$ cat src/rtl/genius_round_ctrl_if.sv
// Handshake/bus signals between the Genius round controller, the sequence ROM
// and the player panel (buttons + LEDs).
interface genius_round_ctrl_if;
  logic       start;
  logic [1:0] seq_value;
  logic [2:0] btn;
  logic [3:0] seq_index;
  logic [2:0] led;
  logic [4:0] level;
  logic       busy;
  logic       win;
  logic       lose;

  // Environment side: drives start/buttons/ROM data, observes the controller
  modport master (
    output start, seq_value, btn,
    input  seq_index, led, level, busy, win, lose
  );

  // Controller side
  modport slave (
    input  start, seq_value, btn,
    output seq_index, led, level, busy, win, lose
  );
endinterface

$ cat src/rtl/genius_round_ctrl.sv
// Genius (Simon) round controller: plays back the first `level` colours from
// the sequence ROM, then judges the player's presses against the same sequence.
// Optional press timeout enabled by defining GENIUS_TIMEOUT_EN.
module genius_round_ctrl #(
  parameter int unsigned ON_CYCLES      = 4,
  parameter int unsigned GAP_CYCLES     = 2,
  parameter int unsigned TIMEOUT_CYCLES = 20,
  parameter int unsigned MAX_LEN        = 16
) (
  input  logic clk,
  input  logic rst_n,
  genius_round_ctrl_if.slave bus
);

  localparam int unsigned TIMER_W = 32;
  localparam int unsigned IDX_W   = 4;
  localparam int unsigned LVL_W   = 5;
  localparam int unsigned LED_W   = 3;

  localparam logic [TIMER_W-1:0] ON_LAST  = TIMER_W'(ON_CYCLES - 1);
  localparam logic [TIMER_W-1:0] GAP_LAST = TIMER_W'(GAP_CYCLES - 1);
  localparam logic [LVL_W-1:0]   MAX_LVL  = LVL_W'(MAX_LEN);

`ifdef GENIUS_TIMEOUT_EN
  localparam logic [TIMER_W-1:0] TO_LAST  = TIMER_W'(TIMEOUT_CYCLES - 1);
`else
  logic [TIMER_W-1:0] timeout_unused;
  assign timeout_unused = TIMER_W'(TIMEOUT_CYCLES);
`endif

  typedef enum logic [2:0] {
    IDLE, SHOW, DARK, PRESS, HOLD, PAUSE, WIN, LOSE
  } state_t;

  state_t             state_q, state_d;
  logic [TIMER_W-1:0] timer_q, timer_d;
  logic [IDX_W-1:0]   idx_q, idx_d;
  logic [LVL_W-1:0]   level_q, level_d;
  logic [LED_W-1:0]   held_q, held_d;

  logic [LED_W-1:0]   expected;
  logic [TIMER_W-1:0] timer_inc;
  logic               is_last;

  function automatic logic [LED_W-1:0] onehot(input logic [1:0] v);
    case (v)
      2'd0:    onehot = 3'b001;
      2'd1:    onehot = 3'b010;
      2'd2:    onehot = 3'b100;
      default: onehot = 3'b000;
    endcase
  endfunction

  assign expected  = onehot(bus.seq_value);
  assign timer_inc = (timer_q == '1) ? timer_q : timer_q + TIMER_W'(1);
  assign is_last   = (LVL_W'(idx_q) + LVL_W'(1)) == level_q;

  // State and counter registers with synchronous active-low reset
  always_ff @(posedge clk) begin
    if (!rst_n) begin
      state_q <= IDLE;
      timer_q <= '0;
      idx_q   <= '0;
      level_q <= '0;
      held_q  <= '0;
    end else begin
      state_q <= state_d;
      timer_q <= timer_d;
      idx_q   <= idx_d;
      level_q <= level_d;
      held_q  <= held_d;
    end
  end

  // Next-state and counter update logic
  always_comb begin
    state_d = state_q;
    timer_d = timer_q;
    idx_d   = idx_q;
    level_d = level_q;
    held_d  = held_q;
    case (state_q)
      IDLE: begin
        if (bus.start) begin
          level_d = LVL_W'(1);
          idx_d   = '0;
          timer_d = '0;
          state_d = SHOW;
        end
      end
      SHOW: begin
        if (timer_q == ON_LAST) begin
          timer_d = '0;
          state_d = DARK;
        end else begin
          timer_d = timer_inc;
        end
      end
      DARK: begin
        if (timer_q == GAP_LAST) begin
          timer_d = '0;
          if (is_last) begin
            idx_d   = '0;
            state_d = PRESS;
          end else begin
            idx_d   = idx_q + IDX_W'(1);
            state_d = SHOW;
          end
        end else begin
          timer_d = timer_inc;
        end
      end
      PRESS: begin
        if (bus.btn == '0) begin
          timer_d = timer_inc;
`ifdef GENIUS_TIMEOUT_EN
          if (timer_q >= TO_LAST) state_d = LOSE;
`endif
        end else if (bus.seq_value != 2'd3 && bus.btn == expected) begin
          held_d  = bus.btn;
          state_d = HOLD;
        end else begin
          state_d = LOSE;
        end
      end
      HOLD: begin
        if (bus.btn == '0) begin
          if (!is_last) begin
            idx_d   = idx_q + IDX_W'(1);
            timer_d = '0;
            state_d = PRESS;
          end else if (level_q == MAX_LVL) begin
            state_d = WIN;
          end else begin
            level_d = level_q + LVL_W'(1);
            idx_d   = '0;
            timer_d = '0;
            state_d = PAUSE;
          end
        end
      end
      PAUSE: begin
        if (timer_q == GAP_LAST) begin
          timer_d = '0;
          state_d = SHOW;
        end else begin
          timer_d = timer_inc;
        end
      end
      WIN:     state_d = IDLE;
      LOSE:    state_d = IDLE;
      default: state_d = IDLE;
    endcase
  end

  // LED decode from registered state
  always_comb begin
    bus.led = '0;
    case (state_q)
      SHOW:    bus.led = expected;
      HOLD:    bus.led = held_q;
      default: bus.led = '0;
    endcase
  end

  assign bus.seq_index = idx_q;
  assign bus.level     = level_q;
  assign bus.busy      = (state_q != IDLE);
  assign bus.win       = (state_q == WIN);
  assign bus.lose      = (state_q == LOSE);

endmodule

$ cat src/flat_wrapper.sv
// flat-port wrapper written by rule: the top's interface ports become plain ports
module genius_round_ctrl_flat 
#(
  parameter int unsigned ON_CYCLES      = 4,
  parameter int unsigned GAP_CYCLES     = 2,
  parameter int unsigned TIMEOUT_CYCLES = 20,
  parameter int unsigned MAX_LEN        = 16
)
  (clk, rst_n, bus_start, bus_seq_value, bus_btn, bus_seq_index, bus_led, bus_level, bus_busy, bus_win, bus_lose);
  genius_round_ctrl_if bus_i ();
  input  logic clk;
  input  logic rst_n;
  input wire logic [$bits(bus_i.start)-1:0] bus_start;
  input wire logic [$bits(bus_i.seq_value)-1:0] bus_seq_value;
  input wire logic [$bits(bus_i.btn)-1:0] bus_btn;
  output wire logic [$bits(bus_i.seq_index)-1:0] bus_seq_index;
  output wire logic [$bits(bus_i.led)-1:0] bus_led;
  output wire logic [$bits(bus_i.level)-1:0] bus_level;
  output wire logic [$bits(bus_i.busy)-1:0] bus_busy;
  output wire logic [$bits(bus_i.win)-1:0] bus_win;
  output wire logic [$bits(bus_i.lose)-1:0] bus_lose;
  assign bus_i.start = bus_start;
  assign bus_i.seq_value = bus_seq_value;
  assign bus_i.btn = bus_btn;
  assign bus_seq_index = bus_i.seq_index;
  assign bus_led = bus_i.led;
  assign bus_level = bus_i.level;
  assign bus_busy = bus_i.busy;
  assign bus_win = bus_i.win;
  assign bus_lose = bus_i.lose;
  genius_round_ctrl #(.ON_CYCLES(ON_CYCLES), .GAP_CYCLES(GAP_CYCLES), .TIMEOUT_CYCLES(TIMEOUT_CYCLES), .MAX_LEN(MAX_LEN)) u_core (.clk(clk), .rst_n(rst_n), .bus(bus_i));
endmodule
$ cat config.mk
export PLATFORM = asap7
export DESIGN_NAME = genius_round_ctrl_flat
export DESIGN_NICKNAME = d
export VERILOG_FILES = /design/src/rtl/genius_round_ctrl_if.sv /design/src/rtl/genius_round_ctrl.sv /design/src/flat_wrapper.sv
export SDC_FILE = /design/constraint.sdc
export NUM_CORES = 1
export LEC_CHECK = 0
export BUFFER_PORTS_ARGS = -buffer_cell BUFx2_ASAP7_75t_R
export CAP_MARGIN = 10
export CORE_ASPECT_RATIO = 1.25
export CORE_MARGIN = 1.5
export CORE_UTILIZATION = 30
export CORNER = BC
export DETAILED_ROUTE_END_ITERATION = 6
export PLACE_DENSITY = 0.51
export SYNTH_ARGS = -nofsm -noshare
export SYNTH_HDL_FRONTEND = slang
export SYNTH_SLANG_ARGS = --single-unit
$ cat constraint.sdc
# times in ps, capacitances in fF
create_clock -name clk -period 300 [get_ports clk]
set_input_delay 0 -clock clk [delete_from_list [all_inputs] [get_ports clk]]
set_output_delay 0 -clock clk [all_outputs]
set_load 2 [all_outputs]
==> flow_metrics.py <==
metrics = {
    "routing": {
        "dr_wl_m3_microns": 580,
        "drt-vias-per-instance": 7.10,
        "firstDrtPassIters": 4,
        "vias": 3796,
        "drt-initial-drc-count": 148,
        "wl_microns": 1060,
        "m4WireLength_microns": 56,
        "drc_errors": 0,
        "post_drt_wl_per_cell_microns": 1.97,
        "wl_m2_microns": 400,
        "ant_nets": 0,
    },
    "yosys": {
        "syn-num-nets": 409,
        "avgSynthCellArea_sq_um": 0.119,
        "yosysSeqAreaShare_pct": 28.7,
        "synth_top_area_cell": "DFFHQNx1",
        "yosys_warnings": 1,
        "synth_flop_cell": "DFFHQNx1",
        "ys_top_cells_by_area": "DFFHQNx1 (29%), OR3x1 (6.4%), OAI21x1 (4.6%)",
        "yosysTopAreaCellShare_pct": 28.7,
        "synth-async-reset-ratio_pct": 0,
        "synth_cell_types": 33,
        "netlist_area_sq_um": 47.7,
        "yosysMostFrequentCell": "DFFHQNx1",
        "ys_top_cells_by_count": "DFFHQNx1 (47), OR3x1 (35), INVx1 (34)",
        "synth_seq_cells": 47,
        "synth_cells": 401,
    },
    "global_route": {
        "first_global_vias": 3503,
        "gr-usage-all-layers_pct": 5.17,
        "grt_pass1_wl_microns": 1700,
        "grt_overflow": 0,
        "grt_max_degree": 45,
    },
    "sta": {
        "fmaxAchievable_ghz": 3.70,
        "tightest_slew_ps": 97.3,
        "finalWorstSetupSlack_ps": 29.9,
        "period_share_pct": 90.0,
        "rsz0062_at_grt": "false",
        "finClkSkew_ps": 3.09,
        "period_minus_slack_ps": 270,
        "slew_viol_final": 0,
        "slew-limit-headroom_pct": 69.6,
        "setup_viol": 0,
        "setup-tns-final_ps": 0,
        "hold_viol_final": 0,
    },
    "clocking": {
        "cts_root_buf": "BUFx4",
        "clock_sinks": 47,
        "clk_latency_ps": 44,
        "post-cts-setup-buffers": 0,
        "cts_tree": "done",
        "holdBufCountCts": 8,
        "clkTransAtPathRegs_ps": 21,
        "cts_buffers": 5,
        "htreeDepth": 2,
        "clockBufferDepth": 2,
        "post_cts_resized": 0,
    },
    "final_layout": {
        "antenna_cells": 0,
        "syn_to_final_growth_pct": 12.1,
        "drive_gt1_share_pct": 31.6,
        "multiInputGateArea_sq_um": 30.6,
        "fin_nets": 440,
        "regArea_sq_um": 13.7,
        "nFillCells": 766,
    },
    "critical_path": {
        "crit_chain": "AND4x1 -> AND5x1 -> AND5x1 -> AO21x1 -> OAI21x1 -> BUFx6f -> OA21x2 -> OA211x2",
        "cpPeakStageDelay_ps": 51,
        "r2r-start": "u_core.timer_q[16]",
        "cp-startpoint": "u_core.timer_q[16]",
        "required_ps": 344,
        "crit_path_max_fanout": 17,
        "ff2ff_setup_slack_ps": 30,
        "crit_path_frequent_cell": "AND5x1",
        "critPathLaunchType": "register",
        "crit_arrival_ps": 315,
        "crit_type": "reg -> reg",
        "cp_slowest_cell": "DFFHQNx1",
        "cp-end-kind": "register",
    },
    "die": {
        "coreArea_sq_um": 155,
        "die_h_microns": 17.1,
        "start_util_pct": 30.9,
        "rows": 51,
        "die-area_sq_um": 244,
        "die_width_microns": 14.3,
        "ios": 23,
    },
    "worst_hold_path": {
        "hold_start": "bus_btn[0]",
        "min_path_type": "in -> reg",
    },
    "power_and_ir_drop": {
        "p_per_area_nw_per_um2": 19800,
        "ir_drop_uv": 8610,
        "p_leak_nw": 34.5,
    },
    "placed_design": {
        "dp_hpwl_microns": 784,
        "dpl_worst_slack_ps": 24.5,
        "place.gp.congestion": 0.503,
        "numPortBuffers": 22,
    },
    "status": {
        "status": "completed",
    },
    "job": {
        "drv_cap": 0,
    },
}
-- cells in the final DEF, fill, tap and decap left out, types with 3 or more instances in the layout --
master / instances
OR3x1: 35
OR5x1: 3
NOR2x1: 14
NAND2x1: 17
OR4x1: 13
AND2x2: 23
BUFx2: 31
DFFHQNx1: 47
AOI21x1: 14
OAI21x1: 19
XNOR2x2: 4
AO32x1: 16
BUFx3: 18
BUFx4: 5
OA211x2: 15
INVx1: 34
AND3x1: 23
AND5x1: 6
NOR3x1: 6
AOI211x1: 3
AND4x1: 14
OR2x2: 10
OA21x2: 21
AO21x1: 25
-- area by class of cell --
class / instances / share of cell area (%)
sequential: 47 / 25.6
tap: 102 / 5.56
multi-input combinational: 295 / 57.2
clock buffer: 8 / 1.53
timing repair buffer: 49 / 7.30
inverter: 34 / 2.78
-- cells by family (layout without fill, tap and decap cells) --
kind of cell,after synthesis,count (layout),share of synthesized area [%]
buffers and inverters,59,91,7.15
flip-flops,47,47,28.7
AND/OR/NAND/NOR,169,169,34.0
XOR/XNOR,7,7,2.38
AO/OA/AOI/OAI,119,119,27.8
-- final timing paths --
| kind | endpoint | cells after the start |
|---|---|---|
| worst max-delay path | u_core.timer_q[11] | 8 |
| worst max register to register | u_core.timer_q[11] | 8 |
| worst min-delay path | u_core.held_q[0] | 4 |
| worst min register to register | u_core.timer_q[31] | 1 |
-- metrics by stage --
stage / util, % / power (mW) / cells / cell area [sq um] / hold slack, ps
CTS: 34.6 / 1.07 / 535 / 53.5 / 1.86
finish: 34.6 / 1.06 / 535 / 53.5 / 3.63
floorplan: - / 0.847 / 401 / 47.7 / 11.1
global route: 34.6 / 1.10 / 535 / 53.5 / 2.23
global placement: 33.7 / 0.929 / 519 / 52.1 / 27.9
detailed placement: 33.7 / 0.927 / 519 / 52.1 / 27.6
-- power by group --
part	internal (mW)	switching, mW
logic	0.271	0.356
clock network	0.0605	0.0803
registers	0.261	0.0294
total	0.592	0.466
-- critical path: cells and delay by family (launching register included) --
family	cells	cell delay, ps
buffers and inverters	1	29
flip-flops	1	51
AO/OA/AOI/OAI	4	95
AND/OR/NAND/NOR	3	90
-- sequential cells by signal (all words and copies together), names as in the netlist --
signal and count:
u_core.bus.level 5, u_core.bus.seq_index 4, u_core.held_q 3, u_core.state_q 3, u_core.timer_q 32
-- routing by layer --
metal  track usage [%]  vias to the layer above  part of all wire, %
M2                10.8                     2091                   38
M7                   0                        -                    0
M5                1.14                        0                  1.7
M6                   0                        0                    0
M1                   -                     1528                    -
M3                11.7                      154                   55
M4                1.16                       23                  5.3
Note: power is estimated with default switching activity, not from simulation.
